$ cat src/rtl/wb_sram_bridge_pkg.sv
// Shared constants and types for the Wishbone-to-OpenRAM bridge.
package wb_sram_pkg;

   localparam int DATA_W   = 32;
   localparam int MASK_W   = 4;
   localparam int ADDR_A_W = 8;
   localparam int ADDR_B_W = 9;

   // Region codes taken from wbs_adr_i[15:12]
   localparam logic [3:0] RGN_A0   = 4'h0;
   localparam logic [3:0] RGN_A1   = 4'h1;
   localparam logic [3:0] RGN_B0   = 4'h2;
   localparam logic [3:0] RGN_B1   = 4'h3;
   localparam logic [3:0] RGN_STAT = 4'hF;

   // Word offsets inside the status region (wbs_adr_i[11:2])
   localparam logic [9:0] STAT_ID_WORD  = 10'd0;
   localparam logic [9:0] STAT_CNT_WORD = 10'd1;

   typedef enum logic [1:0] {
      ST_IDLE,
      ST_ISSUE,
      ST_WAIT,
      ST_ACK
   } state_e;

   // Regions backed by a macro port
   function automatic logic is_sram(input logic [3:0] rgn);
      return rgn <= RGN_B1;
   endfunction

   // Port1 of each macro is read-only
   function automatic logic is_ro(input logic [3:0] rgn);
      return (rgn == RGN_A1) || (rgn == RGN_B1);
   endfunction

endpackage

$ cat src/rtl/wb_sram_bridge_if.sv
// Wishbone classic slave-side bus bundle.
interface wb_sram_bridge_if;
   import wb_sram_pkg::*;

   logic              wbs_cyc_i;
   logic              wbs_stb_i;
   logic              wbs_we_i;
   logic [MASK_W-1:0] wbs_sel_i;
   logic [DATA_W-1:0] wbs_dat_i;
   logic [31:0]       wbs_adr_i;
   logic              wbs_ack_o;
   logic [DATA_W-1:0] wbs_dat_o;

   modport slave (
      input  wbs_cyc_i, wbs_stb_i, wbs_we_i, wbs_sel_i, wbs_dat_i, wbs_adr_i,
      output wbs_ack_o, wbs_dat_o
   );

   modport master (
      output wbs_cyc_i, wbs_stb_i, wbs_we_i, wbs_sel_i, wbs_dat_i, wbs_adr_i,
      input  wbs_ack_o, wbs_dat_o
   );

endinterface

$ cat src/rtl/wb_sram_bridge.sv
// Wishbone classic slave driving two OpenRAM 1rw1r macros (A: 32x256,
// B: 32x512), plus an ID word and a completed-transaction counter.
module wb_sram_bridge
   import wb_sram_pkg::*;
#(
   parameter logic [31:0] BASE_ADDR = 32'h3000_0000,
   parameter int unsigned READ_WAIT = 1,
   parameter logic [31:0] ID_VALUE  = 32'h5352_414D
) (
   input  logic                wb_clk_i,
   input  logic                wb_rst_i,
   wb_sram_bridge_if.slave     wb,

   output logic                csbA0,
   output logic                csbA1,
   output logic                webA,
   output logic [MASK_W-1:0]   wmaskA,
   output logic [ADDR_A_W-1:0] addrA0,
   output logic [ADDR_A_W-1:0] addrA1,
   output logic [DATA_W-1:0]   dinA0,
   input  logic [DATA_W-1:0]   sram1_dout0,
   input  logic [DATA_W-1:0]   sram1_dout1,

   output logic                csbB0,
   output logic                csbB1,
   output logic                webB,
   output logic [MASK_W-1:0]   wmaskB,
   output logic [ADDR_B_W-1:0] addrB0,
   output logic [ADDR_B_W-1:0] addrB1,
   output logic [DATA_W-1:0]   dinB0,
   input  logic [DATA_W-1:0]   sram12_dout0,
   input  logic [DATA_W-1:0]   sram12_dout1
);

   localparam logic [2:0] WAIT_INIT = 3'(READ_WAIT - 1);

   state_e      state;
   logic [2:0]  wait_cnt;
   logic [31:0] txn_cnt;
   logic [3:0]  cur_rgn;
   logic        cur_we;

   logic              req;
   logic [3:0]        rgn;
   logic [9:0]        stat_word;
   logic [DATA_W-1:0] stat_val;
   logic [DATA_W-1:0] rd_mux;

   // byte offset bits are don't-care for a word-wide bus
   logic unused_adr;
   assign unused_adr = ^wb.wbs_adr_i[1:0];

   // Request decode, status read value and macro read-data select
   always_comb begin
      req       = wb.wbs_cyc_i & wb.wbs_stb_i &
                  (wb.wbs_adr_i[31:16] == BASE_ADDR[31:16]);
      rgn       = wb.wbs_adr_i[15:12];
      stat_word = wb.wbs_adr_i[11:2];
      stat_val  = '0;
      if (stat_word == STAT_ID_WORD)       stat_val = ID_VALUE;
      else if (stat_word == STAT_CNT_WORD) stat_val = txn_cnt;
      case (cur_rgn)
         RGN_A0:  rd_mux = sram1_dout0;
         RGN_A1:  rd_mux = sram1_dout1;
         RGN_B0:  rd_mux = sram12_dout0;
         RGN_B1:  rd_mux = sram12_dout1;
         default: rd_mux = '0;
      endcase
   end

   // Bus FSM: one macro access per request, all outputs registered
   always_ff @(posedge wb_clk_i) begin
      if (wb_rst_i) begin
         state        <= ST_IDLE;
         wait_cnt     <= '0;
         txn_cnt      <= '0;
         cur_rgn      <= '0;
         cur_we       <= 1'b0;
         wb.wbs_ack_o <= 1'b0;
         wb.wbs_dat_o <= '0;
         csbA0        <= 1'b1;
         csbA1        <= 1'b1;
         webA         <= 1'b1;
         wmaskA       <= '0;
         addrA0       <= '0;
         addrA1       <= '0;
         dinA0        <= '0;
         csbB0        <= 1'b1;
         csbB1        <= 1'b1;
         webB         <= 1'b1;
         wmaskB       <= '0;
         addrB0       <= '0;
         addrB1       <= '0;
         dinB0        <= '0;
      end else begin
         case (state)
            ST_IDLE: begin
               wb.wbs_ack_o <= 1'b0;
               if (req) begin
                  cur_rgn <= rgn;
                  cur_we  <= wb.wbs_we_i;
                  if (is_sram(rgn) && !(wb.wbs_we_i && is_ro(rgn))) begin
                     case (rgn)
                        RGN_A0: begin
                           csbA0  <= 1'b0;
                           addrA0 <= wb.wbs_adr_i[9:2];   // adr[10] ignored: A aliases
                           if (wb.wbs_we_i) begin
                              webA   <= 1'b0;
                              wmaskA <= wb.wbs_sel_i;
                              dinA0  <= wb.wbs_dat_i;
                           end
                        end
                        RGN_A1: begin
                           csbA1  <= 1'b0;
                           addrA1 <= wb.wbs_adr_i[9:2];
                        end
                        RGN_B0: begin
                           csbB0  <= 1'b0;
                           addrB0 <= wb.wbs_adr_i[10:2];
                           if (wb.wbs_we_i) begin
                              webB   <= 1'b0;
                              wmaskB <= wb.wbs_sel_i;
                              dinB0  <= wb.wbs_dat_i;
                           end
                        end
                        default: begin
                           csbB1  <= 1'b0;
                           addrB1 <= wb.wbs_adr_i[10:2];
                        end
                     endcase
                     state <= ST_ISSUE;
                  end else begin
                     // no macro involved: answer on the next cycle
                     wb.wbs_dat_o <= (rgn == RGN_STAT && !wb.wbs_we_i) ? stat_val : '0;
                     wb.wbs_ack_o <= 1'b1;
                     state        <= ST_ACK;
                  end
               end
            end
            ST_ISSUE: begin
               // macro samples on this edge; release the controls
               csbA0 <= 1'b1;
               csbA1 <= 1'b1;
               webA  <= 1'b1;
               csbB0 <= 1'b1;
               csbB1 <= 1'b1;
               webB  <= 1'b1;
               if (cur_we) begin
                  wb.wbs_ack_o <= 1'b1;
                  state        <= ST_ACK;
               end else begin
                  wait_cnt <= WAIT_INIT;
                  state    <= ST_WAIT;
               end
            end
            ST_WAIT: begin
               if (!wb.wbs_cyc_i) begin
                  state <= ST_IDLE;             // master gave up: no ack, no count
               end else if (wait_cnt == 3'd0) begin
                  wb.wbs_dat_o <= rd_mux;
                  wb.wbs_ack_o <= 1'b1;
                  state        <= ST_ACK;
               end else begin
                  wait_cnt <= wait_cnt - 3'd1;
               end
            end
            default: begin                      // ST_ACK
               wb.wbs_ack_o <= 1'b0;
               txn_cnt      <= txn_cnt + 32'd1;
               state        <= ST_IDLE;
            end
         endcase
      end
   end

endmodule

$ cat src/flat_wrapper.sv
// flat-port wrapper written by rule: the top's interface ports become plain ports
module wb_sram_bridge_flat import wb_sram_pkg::*;
#(
   parameter logic [31:0] BASE_ADDR = 32'h3000_0000,
   parameter int unsigned READ_WAIT = 1,
   parameter logic [31:0] ID_VALUE  = 32'h5352_414D
)
  (wb_clk_i, wb_rst_i, csbA0, csbA1, webA, wmaskA, addrA0, addrA1, dinA0, sram1_dout0, sram1_dout1, csbB0, csbB1, webB, wmaskB, addrB0, addrB1, dinB0, sram12_dout0, sram12_dout1, wb_wbs_cyc_i, wb_wbs_stb_i, wb_wbs_we_i, wb_wbs_sel_i, wb_wbs_dat_i, wb_wbs_adr_i, wb_wbs_ack_o, wb_wbs_dat_o);
  wb_sram_bridge_if wb_i ();
  input  logic wb_clk_i;
  input  logic wb_rst_i;
  output logic csbA0;
  output logic csbA1;
  output logic webA;
  output logic [MASK_W-1:0] wmaskA;
  output logic [ADDR_A_W-1:0] addrA0;
  output logic [ADDR_A_W-1:0] addrA1;
  output logic [DATA_W-1:0] dinA0;
  input  logic [DATA_W-1:0] sram1_dout0;
  input  logic [DATA_W-1:0] sram1_dout1;
  output logic csbB0;
  output logic csbB1;
  output logic webB;
  output logic [MASK_W-1:0] wmaskB;
  output logic [ADDR_B_W-1:0] addrB0;
  output logic [ADDR_B_W-1:0] addrB1;
  output logic [DATA_W-1:0] dinB0;
  input  logic [DATA_W-1:0] sram12_dout0;
  input  logic [DATA_W-1:0] sram12_dout1;
  input wire logic [$bits(wb_i.wbs_cyc_i)-1:0] wb_wbs_cyc_i;
  input wire logic [$bits(wb_i.wbs_stb_i)-1:0] wb_wbs_stb_i;
  input wire logic [$bits(wb_i.wbs_we_i)-1:0] wb_wbs_we_i;
  input wire logic [$bits(wb_i.wbs_sel_i)-1:0] wb_wbs_sel_i;
  input wire logic [$bits(wb_i.wbs_dat_i)-1:0] wb_wbs_dat_i;
  input wire logic [$bits(wb_i.wbs_adr_i)-1:0] wb_wbs_adr_i;
  output wire logic [$bits(wb_i.wbs_ack_o)-1:0] wb_wbs_ack_o;
  output wire logic [$bits(wb_i.wbs_dat_o)-1:0] wb_wbs_dat_o;
  assign wb_i.wbs_cyc_i = wb_wbs_cyc_i;
  assign wb_i.wbs_stb_i = wb_wbs_stb_i;
  assign wb_i.wbs_we_i = wb_wbs_we_i;
  assign wb_i.wbs_sel_i = wb_wbs_sel_i;
  assign wb_i.wbs_dat_i = wb_wbs_dat_i;
  assign wb_i.wbs_adr_i = wb_wbs_adr_i;
  assign wb_wbs_ack_o = wb_i.wbs_ack_o;
  assign wb_wbs_dat_o = wb_i.wbs_dat_o;
  wb_sram_bridge #(.BASE_ADDR(BASE_ADDR), .READ_WAIT(READ_WAIT), .ID_VALUE(ID_VALUE)) u_core (.wb_clk_i(wb_clk_i), .wb_rst_i(wb_rst_i), .wb(wb_i), .csbA0(csbA0), .csbA1(csbA1), .webA(webA), .wmaskA(wmaskA), .addrA0(addrA0), .addrA1(addrA1), .dinA0(dinA0), .sram1_dout0(sram1_dout0), .sram1_dout1(sram1_dout1), .csbB0(csbB0), .csbB1(csbB1), .webB(webB), .wmaskB(wmaskB), .addrB0(addrB0), .addrB1(addrB1), .dinB0(dinB0), .sram12_dout0(sram12_dout0), .sram12_dout1(sram12_dout1));
endmodule
$ cat config.mk
export PLATFORM = ihp-sg13g2
export DESIGN_NAME = wb_sram_bridge_flat
export DESIGN_NICKNAME = d
export VERILOG_FILES = /design/src/rtl/wb_sram_bridge_pkg.sv /design/src/rtl/wb_sram_bridge_if.sv /design/src/rtl/wb_sram_bridge.sv /design/src/flat_wrapper.sv
export SDC_FILE = /design/constraint.sdc
export NUM_CORES = 1
export LEC_CHECK = 0
export ABC_AREA = 0
export CORE_ASPECT_RATIO = 0.9
export CORE_MARGIN = 24
export CORE_UTILIZATION = 41
export CTS_CLUSTER_SIZE = 6
export DETAILED_ROUTE_END_ITERATION = 10
export DONT_BUFFER_PORTS = 1
export GPL_ROUTABILITY_DRIVEN = 0
export PLACE_DENSITY = 0.55
export SETUP_SLACK_MARGIN = 0.2
export SYNTH_ARGS = -nofsm -noshare
export SYNTH_HDL_FRONTEND = slang
export SYNTH_SLANG_ARGS = --single-unit
$ cat constraint.sdc
create_clock -name wb_clk_i -period 1.6 [get_ports wb_clk_i]
set_input_delay 0.24 -clock wb_clk_i [delete_from_list [all_inputs] [get_ports wb_clk_i]]
set_output_delay 0.24 -clock wb_clk_i [all_outputs]
set_load 0.02 [all_outputs]
Word level (Yosys, flattened, before mapping)
Index checks and enable logic that the tools add are counted.
{ "totals": {"wordCells": 135, "output_inout_bits": 145, "regBits": 187, "inputBits": 201} }
{ "op_classes": {"order_cmp": 1, "n_eq_ne": 25, "add_sub_neg": 2, "bitwise": 3, "mux": 50, "n_reduce_logical": 33} }
{ "ops": {"columns": ["op", "n"], "rows": [
  ["two-way mux 32 bit", 7],
  ["one-hot mux 32 bit (4 select lines)", 1],
  ["one-hot mux 32 bit (2 select lines)", 1],
  ["AND reduction 4 bit", 9],
  ["adder 32 x 1 -> 32 bit, second input constant", 1],
  ["two-way mux 1 bit", 25],
  ["AND reduction 5 bit", 5],
  ["== test 16 x 14 -> 1 bit, second input constant", 1],
  ["== test 4 x 2 -> 1 bit, second input constant", 4],
  ["inequality test 2 x 1 -> 1 bit, second input constant", 7],
  ["inequality test 2 bit, second input constant", 6],
  ["one-hot mux 1 bit (2 select lines)", 6],
  ["== test 10 x 1 -> 1 bit, second input constant", 1],
  ["zero test 10 bit", 1],
  ["two-way mux 3 bit", 3],
  ["== test 4 x 1 -> 1 bit, second input constant", 2],
  ["zero test 4 bit", 2],
  ["two-way mux 2 bit", 4],
  ["one-hot mux 2 bit (3 select lines)", 1],
  ["one-hot mux 3 bit (2 select lines)", 1],
  ["nonzero test 2 bit", 3],
  ["OR reduction 3 bit", 2],
  ["== test 4 bit, second input constant", 1],
  ["less-or-equal comparator 4 x 2 -> 1 bit, second input constant", 1],
  ["other kinds (14)", 19]
]} }

Longest topological paths before layout
Gate-level depths: netlist of the first run.
{ "depth": {"word_depth": 8, "mapped_depth": 8, "mapped_depth_nobuf": 5} }

Worst setup path before layout of the first run
No wires, ideal clock.
{ "synth_timing": {"kind": "input -> register", "from": "in wb_wbs_adr_i[19]", "to": "reg u_core.wb.wbs_dat_o[21] (netlist name)", "t_arrival_ns": 1.218, "setup_ns": 0.126, "required_ns": 1.474, "stages": 8, "n_path_buf": 3, "setup_slack_ns": 0.257, "cell_sequence": "nor4_1 and4_1 buf_4 nand4_1 buf_2 buf_4 a221oi_1 nor3_1"} }
{ "synth_between": {"elab_chain_cells": 4} }
{ "synth_lines": {"columns": ["element", "line", "source"], "rows": [
  ["start, declared", "flat_wrapper.sv:35", "input wire logic [$bits(wb_i.wbs_adr_i)-1:0] wb_wbs_adr_i;"],
  ["== test 16 x 14 -> 1 bit", "wb_sram_bridge.sv:56", "(wb.wbs_adr_i[31:16] == BASE_ADDR[31:16]);"],
  ["AND 1 bit", "wb_sram_bridge.sv:55", "req = wb.wbs_cyc_i & wb.wbs_stb_i &"],
  ["inequality test 2 x 1 -> 1 bit (no source line)", null, null],
  ["AND reduction 5 bit (no source line)", null, null]
]} }
Every way passes these cells.
A chain may end at the register's enable or synchronous reset.

Worst setup path after layout of the first run
{ "layout_timing": {"from": "reg u_core.state[1]", "to": "reg u_core.addrA1[0]"} }
{ "layout_between": {"elab_chain_cells": 2} }
{ "layout_lines": {"columns": ["element", "line", "source"], "rows": [
  ["start, declared", "wb_sram_bridge.sv:37", "state_e state;"],
  ["start signal, assigned", "wb_sram_bridge.sv:74", "state <= ST_IDLE;"],
  ["start signal, assigned", "wb_sram_bridge.sv:131", "state <= ST_ISSUE;"],
  ["start signal, assigned", "wb_sram_bridge.sv:136", "state <= ST_ACK;"],
  ["zero test 2 bit", "wb_sram_bridge.sv:96", "case (state)"],
  ["AND reduction 4 bit (no source line)", null, null],
  ["end signal, assigned", "wb_sram_bridge.sv:115", "addrA1 <= wb.wbs_adr_i[9:2];"],
  ["end, declared", "wb_sram_bridge.sv:19", "output logic [ADDR_A_W-1:0] addrA1,"]
]} }
Every way passes these cells.

==> qor.yml, run 1 <==
status: "finished, violations left"
violations: "negative hold slack, max-fanout violations"
clockBufferDepth: 3
grt_pass1_wl_mm: 68.8
syn_inst: 1083
clock_latency_ps: 370
cp.buffers_inverters: 3
drive_above_1_share_pct: 10.0
placed_cell_area_mm2: 0.0198
nets: 1616
cts_root_buf: "buf_8"
initial_core_util_pct: 41.8
die_area_mm2: 0.0671
path_cells: "buf_8 > buf_16 > or2_1 > nor4_2 > nand4_1 > buf_4 > mux2_1 > nor2b_1"
ys_types: 35
critical_path_class: "reg2reg"
syn_to_final_growth_pct: 23.9
n_fill_cell: 2462
multi_input_area_mm2: 0.00801
portBuffers: 0
firstDrtPassIters: 4
syn_area_per_cell_um2: 16.9
drv_fanout: 1
antenna_left: 0
wl_per_cell_um: 33.3
cap_viol_max_count: 0
grt_usage_pct: 9.08
worst_pin_slew_ps: 415
p_per_area_mw_per_mm2: 486
slowest_stage: "dfrbpq_2"
start_kind: "register"
post_drt_via_cell_ratio: 5.81
cts_tree: "done"
layout_min_cycle_time_ps: 1320
coreArea_mm2: 0.0437
path_clk_slew_ps: 30
critPathCaptureType: "register"
drc: 0
setup_viol: 0
fin_crit_sh_pct: 82.4
ys_warn_count: 1
clock.fmax_mhz: 758
fin_skew_ps: 5.25
yosysSeqAreaShare_pct: 50.2
setup-tns-final_ps: 0
hold_violations: 61
slew_violations: 0
synth_flop_cell: "dfrbpq_1"
hold_path_class: "in2reg"
vias: 8240
grt_max_degree: 177
dpl_worst_slack_ps: -64.6
seqCellArea_mm2: 0.00918
pin_count: 346
drt_wl_total_mm: 47.2
netlist_area_mm2: 0.0183
num_antenna_cells: 0
final_area_mm2: 0.0226
slew_headroom_pct: 83.4
ys_ff_latch: 187
slowest_delay_ps: 200
gr-total-overflow: 0
cp_max_fo: 8
final.setup.worst_slack_ps: 282
antenna_found_initial: 0
p_leak_nw: 1440
numCtsBuffers: 49
dp_hpwl_mm: 36.6
die_w_um: 270
nWellTaps: 0
rsz0062_at_grt: "yes"
ir_drop_mv: 8.15
clock-sinks: 187
critPathTopFamily: "simple AND/OR/NAND/NOR gates"
fp.dieH_um: 248
cts_max_level: 5
grt_pass1_vias: 8678
hold_slack_ps: -26.7
critPathArrivalTime_ps: 1560
worstPathRequired_ps: 1840
rows: 52
drt_iter0_markers: 452
[cell families (layout without fill, tap and decap cells)]
family          after synthesis  after routing  synth area share [%]
flops                       187            187                  50.2
xor+xnor                     20             20                  1.59
simple gates                459            459                  22.0
mux                          72             72                  8.68
other cells                   1            187                0.0397
buf+inv                     144            293                  6.29
compound gates              200            200                  11.3
[final timing paths]
| kind | start | to | slack (ps) | depth (start not counted) |
|---|---|---|---|---|
| setup / recovery | u_core.state[1]$_SDFFE_PP0P_ | u_core.addrA1[0]$_SDFFE_PP0P_ | 280 | 8 |
| hold / removal | wb_rst_i | u_core.state[1]$_SDFFE_PP0P_ | -30 | 1 |
| setup reg to reg | u_core.state[1]$_SDFFE_PP0P_ | u_core.addrA1[0]$_SDFFE_PP0P_ | 280 | 8 |
| hold reg to reg | u_core.wait_cnt[2]$_SDFFE_PP0P_ | u_core.wait_cnt[2]$_SDFFE_PP0P_ | 310 | 2 |
[power by group]
part,internal (mW),switching (mW)
Combinational,0.112,0.117
Sequential,6.31,0.0000174
Clock,2.98,1.50
[registers in the layout, summed over array words and instances (netlist names)]
register             flops
u_core.dinA0            32
u_core.dinB0            32
u_core.txn_cnt          32
u_core.wb.wbs_dat_o     32
u_core.addrB0            9
u_core.addrB1            9
u_core.addrA0            8
u_core.addrA1            8
u_core.cur_rgn           4
u_core.wmaskA            4
u_core.wmaskB            4
u_core.wait_cnt          3
u_core.state             2
u_core.csbA0             1
u_core.csbA1             1
u_core.csbB0             1
u_core.csbB1             1
u_core.cur_we            1
u_core.wb.wbs_ack_o      1
u_core.webA              1
u_core.webB              1
[cell type report]
class	instances	area share (%)
Clock inverter	5	0.120
Timing Repair Buffer	203	10.4
Multi-Input combinational cell	751	35.4
Tie cell	187	6.00
Inverter	36	0.866
Sequential cell	187	40.5
Clock buffer	49	6.64
[layout by cell type, fill, tap and decap left out, types with 8 or more instances in the layout]
cell type      netlist  layout
nor3_1              43      42
nor4_1              10       8
buf_4               11      18
buf_8                2      47
buf_1               64      91
nand4_1             22      22
nand2_1            198     198
a21oi_1            112     109
nor2b_1             41      41
dlygate4sd3_1        0      48
buf_16               0      17
inv_1               36      41
buf_2               31      31
nand3b_1            14      14
a22oi_1             21      21
xor2_1               9       9
dfrbpq_2             0       8
mux4_1              14      14
tiehi                1     187
dfrbpq_1           187     179
nand3_1             40      40
or3_1               11      11
xnor2_1             11      11
mux2_1              58      58
nor2_1              38      34
o21ai_1             27      27
a221oi_1            33      33
[synthesized netlist by cell type, types with 4 or more instances]
master | count | area, um^2
nand2_1 | 198 | 1440
dfrbpq_1 | 187 | 9160
a21oi_1 | 112 | 1020
buf_1 | 64 | 464
mux2_1 | 58 | 1050
nor3_1 | 43 | 390
nor2b_1 | 41 | 372
nand3_1 | 40 | 363
nor2_1 | 38 | 276
inv_1 | 36 | 196
a221oi_1 | 33 | 479
buf_2 | 31 | 281
o21ai_1 | 27 | 245
nand4_1 | 22 | 240
a22oi_1 | 21 | 228
mux4_1 | 14 | 533
nand3b_1 | 14 | 178
buf_4 | 11 | 160
or3_1 | 11 | 140
xnor2_1 | 11 | 160
and4_1 | 10 | 145
nor4_1 | 10 | 109
xor2_1 | 9 | 131
nand2b_1 | 7 | 63.5
or2_1 | 7 | 63.5
a21o_1 | 5 | 63.5
and2_1 | 5 | 45.4
and3_1 | 5 | 63.5
nor3_2 | 4 | 65.3
[metrics by stage]
stage | cells | total power, mW | util (%) | hold slack (ps)
final | 1418 | 11.0 | 51.8 | -26.7
after CTS | 1393 | 11.1 | 51.0 | 5.83
after global placement | 1288 | 6.49 | 45.4 | 295
after global routing | 1418 | 11.3 | 51.8 | 13.7
after floorplan | 1269 | 6.52 | - | 274
after detailed placement | 1288 | 6.49 | 45.4 | 297
[routing by layer]
metal   track usage (%)  up-vias  wire length [um]
Metal5                0        -                 0
Metal3             15.1       83             21400
Metal4            0.218        0               641
Metal2             21.7     3735             25100
Metal1                -     4422                 -
[timing repair]
action	4_1_cts	5_1_grt
setup buffers	4	24
endpoints found under the hold margin	88	1
pin swaps	7	16
endpoints found under the setup margin	124	139
hold buffers	47	1
gates resized for setup	21	34
(Power assumes the default switching activity.)
==> run 2: changes to the inputs <==
Settings changed: ABC_AREA 0 to 1, PLACE_DENSITY 0.55 to 0.56.
Clock period 1.6 ns to 1.3 ns, I/O delays scaled along.
==> qor.yml, run 2 <==
layout_commonest_cell: "tiehi"
grt_max_degree: 26
synth.area.mux_share_pct: 0
cp_max_fo: 4
clockBufferDepth: 3
portBuffers: 0
path_clk_slew_ps: 30
yosys.area_share.xor_xnor_pct: 0
vias: 8579
dpl_worst_slack_ps: -282
die_area_mm2: 0.0607
nWellTaps: 0
dp_hpwl_mm: 35.0
synth_compound_gate_area_share_pct: 24.8
numCtsBuffers: 49
p_per_area_mw_per_mm2: 586
path_cells: "nand2_2 > nor2_2 > nand4_1 > nor3_2 > nand3_1 > nor3_2 > nand3_1 > nor3_2 > buf_1 > buf_2 > nor3_2"
violations: "max-fanout violations, negative setup slack"
synthSimpleGateAreaFrac_pct: 10.9
critPathCaptureType: "register"
start_kind: "register"
rows: 49
fp.dieH_um: 236
slowest_stage: "dfrbpq_2"
critical_path_class: "reg2reg"
crit_top_cell: "nor3_2"
ys_ff_latch: 187
worst_pin_slew_ps: 228
netlist_area_mm2: 0.0161
critPathTopFamily: "simple AND/OR/NAND/NOR gates"
critPathLaunch: "u_core.state[1]$_SDFFE_PP0P_"
final_area_mm2: 0.0233
hold_violations: 0
gr-total-overflow: 0
syn_to_final_growth_pct: 44.4
grt_pass1_wl_mm: 64.5
drv_fanout: 1
drc: 0
syn_area_per_cell_um2: 16.1
worstPathRequired_ps: 1550
clock-sinks: 187
grt_pass1_vias: 8774
ir_drop_mv: 15.9
layout_min_cycle_time_ps: 1520
nets: 1714
final.setup.worst_slack_ps: -217
drive_above_1_share_pct: 18.8
setup_viol: 52
p_leak_nw: 1130
yosys-top-cells-count: "dfrbpq_1, o21ai_1, a21oi_1"
yosysSeqAreaShare_pct: 56.8
drt_wl_total_mm: 45.0
fin_skew_ps: 5.80
synth_top_area_cell: "dfrbpq_1"
antenna_left: 0
synth_flop_cell: "dfrbpq_1"
status: "finished, violations left"
ys_warn_count: 1
n_fill_cell: 2012
yosysTopAreaCellShare_pct: 56.8
cp.buffers_inverters: 2
reg2reg_from: "u_core.state[1]$_SDFFE_PP0P_"
final_cell_mix: "tiehi, dfrbpq_1, buf_1, o21ai_1, a21oi_1"
rr_worst_depth: 11
antenna_found_initial: 0
synth.area.top_cells: "dfrbpq_1, o21ai_1, a21oi_1"
rrSetupSlack_ps: -220
rsz0062_at_grt: "yes"
fin_crit_sh_pct: 117
coreArea_mm2: 0.0387
clock_latency_ps: 370
worstSetupEndpoint: "u_core.txn_cnt[23]$_SDFFE_PP0N_"
wl_per_cell_um: 29.6
cp.depth: 11
cts_max_level: 5
slew_headroom_pct: 90.9
post_drt_via_cell_ratio: 5.65
grt_usage_pct: 9.34
critPathArrivalTime_ps: 1770
min_path_cells: 3
ys_types: 25
firstDrtPassIters: 5
syn_inst: 1005
initial_core_util_pct: 41.7
pin_count: 346
die_w_um: 257
cts_tree: "done"
drt_iter0_markers: 530
placed_cell_area_mm2: 0.0197
hold_path_class: "in2reg"
cts_root_buf: "buf_8"
num_antenna_cells: 0
slew_violations: 0
reg2reg_to: "u_core.txn_cnt[23]$_SDFFE_PP0N_"
clock.fmax_mhz: 659
synth_most_common_cell: "dfrbpq_1"
cap_viol_max_count: 0
slowest_delay_ps: 190
synth_comb_area_leader: "compound AO/OA/AOI/OAI gates"
==> run 2: cell count changes after synthesis, moves of 34 or more <==
cell	before	now
a21oi_1	112	156
a22oi_1	21	84
inv_1	36	121
mux2_1	58	0
nand2_1	198	74
nor2b_1	41	7
o21ai_1	27	160
==> run 2: worst min-delay path by stage <==
stage / from / endpoint
after global placement: u_core.txn_cnt[31]$_SDFFE_PP0N_ / u_core.txn_cnt[31]$_SDFFE_PP0N_
after global routing: wb_wbs_adr_i[2] / u_core.wb.wbs_dat_o[30]$_SDFFE_PP0P_
after CTS: wb_wbs_adr_i[2] / u_core.wb.wbs_dat_o[30]$_SDFFE_PP0P_
after detailed placement: u_core.wait_cnt[2]$_SDFFE_PP0P_ / u_core.wait_cnt[2]$_SDFFE_PP0P_
after floorplan: u_core.txn_cnt[31]$_SDFFE_PP0N_ / u_core.txn_cnt[31]$_SDFFE_PP0N_
final: wb_rst_i / u_core.dinA0[8]$_SDFFE_PP0P_
==> run 2: logic make-up after synthesis <==
logic type	after synthesis
and+or+nand+nor	206
DFF	187
buffers and inverters	196
AOI/OAI and AO/OA	415
other	1
==> run 2: cell type report <==
class | instances | area (um^2) | area share (%)
multi-input cells | 621 | 6170 | 26.5
tie cells | 187 | 1360 | 5.82
repair buffers | 346 | 4360 | 18.7
inverters | 121 | 680 | 2.92
clock inverters | 5 | 27.2 | 0.117
clock buffers | 52 | 1530 | 6.55
flip-flops and latches | 187 | 9180 | 39.4
==> run 2: stage by stage <==
step                      power [mW]  TNS [ps]  util [%]  std cells  hold slack [ps]
after floorplan                 8.01     -1130         -       1191              263
after global placement          8.07     -8800      51.0       1338              276
after detailed placement        8.07    -13600      51.0       1340              277
after CTS                       13.7     -2270      58.5       1489             31.8
after global routing            14.0    -11320      60.2       1519             36.2
final                           13.7     -3430      60.2       1519             54.4
==> run 2: power by group <==
part	total (mW)	switching (mW)	internal [mW]
Combinational	0.374	0.226	0.148
Sequential	7.76	0.000120	7.76
Clock	5.53	1.84	3.69
Total	13.7	2.06	11.6
==> run 2: what timing repair did <==
item                       in CTS  in global routing
hold endpoints to repair      135                  0
setup buffers                  40                 26
hold buffers                   52                  0
pin swaps                      24                 38
setup endpoints to repair     166                174
gates resized for setup        51                 76
==> run 2: worst register-to-register path, stage by stage (launching register included) <==
cell and delay [ps]:
dfrbpq_2 190, nand2_2 70, nor2_2 60, nand4_1 150, nor3_2 140, nand3_1 150, nor3_2 110, nand3_1 140
nor3_2 170, buf_1 110, buf_2 70, nor3_2 30
==> run 2: routing by layer <==
layer   routed length (um)  GRT usage [%]  vias up
Metal1                   -              -     4518
Metal2               23500           22.0     3901
Metal3               20500           15.9      158
Metal4                 974         0.0507        2
Metal5                   6              0        -
==> run 3: changes to the inputs <==
--- a/config.mk
+++ b/config.mk
@@ -8,2 +8,3 @@
 export ABC_AREA = 1
+export ABC_CLOCK_PERIOD_IN_PS = 1300
 export CORE_ASPECT_RATIO = 0.9
==> constraint.sdc (replaced) <==
create_clock -name wb_clk_i -period 1.3 [get_ports wb_clk_i]
set_input_delay 0.13 -clock wb_clk_i [delete_from_list [all_inputs] [get_ports wb_clk_i]]
set_output_delay 0.13 -clock wb_clk_i [all_outputs]
set_load 0.02 [all_outputs]
==> qor.yml, run 3 (same netlist as run 2, synthesis figures left out) <==
nWellTaps: 0
critPathCaptureType: "register"
antenna_left: 0
drt_wl_total_mm: 45.4
drv_fanout: 1
critPathArrivalTime_ps: 1780
coreArea_mm2: 0.0387
status: "finished, violations left"
final.setup.worst_slack_ps: -222
p_leak_nw: 1130
critical_path_class: "reg2reg"
path_cells: "nand2_2 > nor2_2 > nand4_1 > nor3_2 > nand3_1 > nor3_2 > nand3_1 > nor3_2 > nand3_1 > nand2_1 > nor2_1"
die_w_um: 257
slew_violations: 0
rows: 49
nets: 1715
firstDrtPassIters: 5
post_drt_via_cell_ratio: 5.69
slowest_delay_ps: 190
clockBufferDepth: 3
rsz0062_at_grt: "yes"
die_area_mm2: 0.0607
syn_to_final_growth_pct: 46.8
violations: "max-fanout violations, negative setup slack"
portBuffers: 0
clock.fmax_mhz: 657
place_inst: 1336
drc: 0
layout_min_cycle_time_ps: 1520
hold_path_class: "in2reg"
hold_slack_ps: 44.3
drive_above_1_share_pct: 18.6
vias: 8647
dp_hpwl_mm: 35.5
hold_violations: 0
clock_latency_ps: 370
grt_pass1_wl_mm: 65.9
path_clk_slew_ps: 30
gr-total-overflow: 0
numCtsBuffers: 49
post_layout_nonfiller_instances: 1521
wl_per_cell_um: 29.9
final_cell_mix: "tiehi, dfrbpq_1, buf_1, o21ai_1, a21oi_1"
cp_max_fo: 4
cts_max_level: 5
setup_viol: 44
worstPathRequired_ps: 1560
slowest_stage: "dfrbpq_2"
slew_headroom_pct: 90.4
ir_drop_mv: 16.4
layout_commonest_cell: "tiehi"
drt_iter0_markers: 463
worst_pin_slew_ps: 241
cts_root_buf: "buf_8"
fin_skew_ps: 6.58
start_kind: "register"
cp.buffers_inverters: 0
grt_usage_pct: 9.55
initial_core_util_pct: 41.7
p_per_area_mw_per_mm2: 576
cap_viol_max_count: 0
cts_tree: "done"
clock-sinks: 187
grt_pass1_vias: 8751
pin_count: 346
grt_max_degree: 27
critPathTopFamily: "simple AND/OR/NAND/NOR gates"
fp.dieH_um: 236
antenna_found_initial: 1
fin_crit_sh_pct: 117
-- run 3: cell count changes in the layout (fill, tap and decap cells not counted), moves of 3 or more --
cell / change
buf_1: -3
buf_16: +7
buf_2: -13
buf_8: +12
dfrbpq_1: +4
dfrbpq_2: -4
nor3_1: +5
nor3_2: -5
-- run 3: timing repair --
item | in CTS | in global routing
resized for setup | 122 | 33
pin swaps | 28 | 15
setup endpoints to repair | 162 | 179
endpoints found under the hold margin | 143 | 0
hold buffers | 51 | 0
setup buffers | 61 | 11
-- run 3: final cells by class --
type	instances	area [um^2]
flip-flops and latches	187	9170
repair buffers	347	4780
tie cells	187	1360
clock buffers	51	1520
multi-input cells	621	6130
clock inverters	5	27.2
inverters	121	686
fillers	1956	15000
diodes	2	10.9
-- run 3: worst paths after layout --
path | start | to | slack, ps | depth (start not counted)
max reg2reg | u_core.state[0]$_SDFFE_PP0P_ | u_core.txn_cnt[29]$_SDFFE_PP0N_ | -220 | 11
min reg2reg | u_core.wait_cnt[2]$_SDFFE_PP0P_ | u_core.wait_cnt[2]$_SDFFE_PP0P_ | 300 | 1
min | sram1_dout1[6] | u_core.wb.wbs_dat_o[6]$_SDFFE_PP0P_ | 40 | 4
max | u_core.state[0]$_SDFFE_PP0P_ | u_core.txn_cnt[29]$_SDFFE_PP0N_ | -220 | 11
-- run 3: tightest hold or removal path: stages --
cell and delay [ps]:
a22oi_1 40, nand2_1 40, a221oi_1 80, a21oi_1 60
-- run 3: report_power, final --
| part | internal, mW | total [mW] | switching (mW) |
|---|---|---|---|
| clock network | 3.68 | 5.49 | 1.81 |
| logic | 0.150 | 0.376 | 0.226 |
| registers | 7.76 | 7.76 | 0.000119 |
| total | 11.6 | 13.6 | 2.04 |
-- run 3: routing by layer --
metal	vias up	global-route usage (%)	wire length, um
Metal5	-	0	0
Metal4	0	0	784
Metal3	141	15.7	20400
Metal2	3981	23.3	24300
Metal1	4525	-	-
-- run 3: stage by stage --
step	util [%]	TNS (ps)	area, um^2	setup WS, ps	total power [mW]
final	61.2	-2950	23700	-222	13.6
after global routing	61.2	-9780	23700	-341	14.0
after CTS	60.5	-2390	23400	-193	13.7
after detailed placement	50.8	-7820	19700	-240	8.07
after global placement	50.8	-3560	19700	-157	8.07
after floorplan	-	-561	18300	-144	8.01
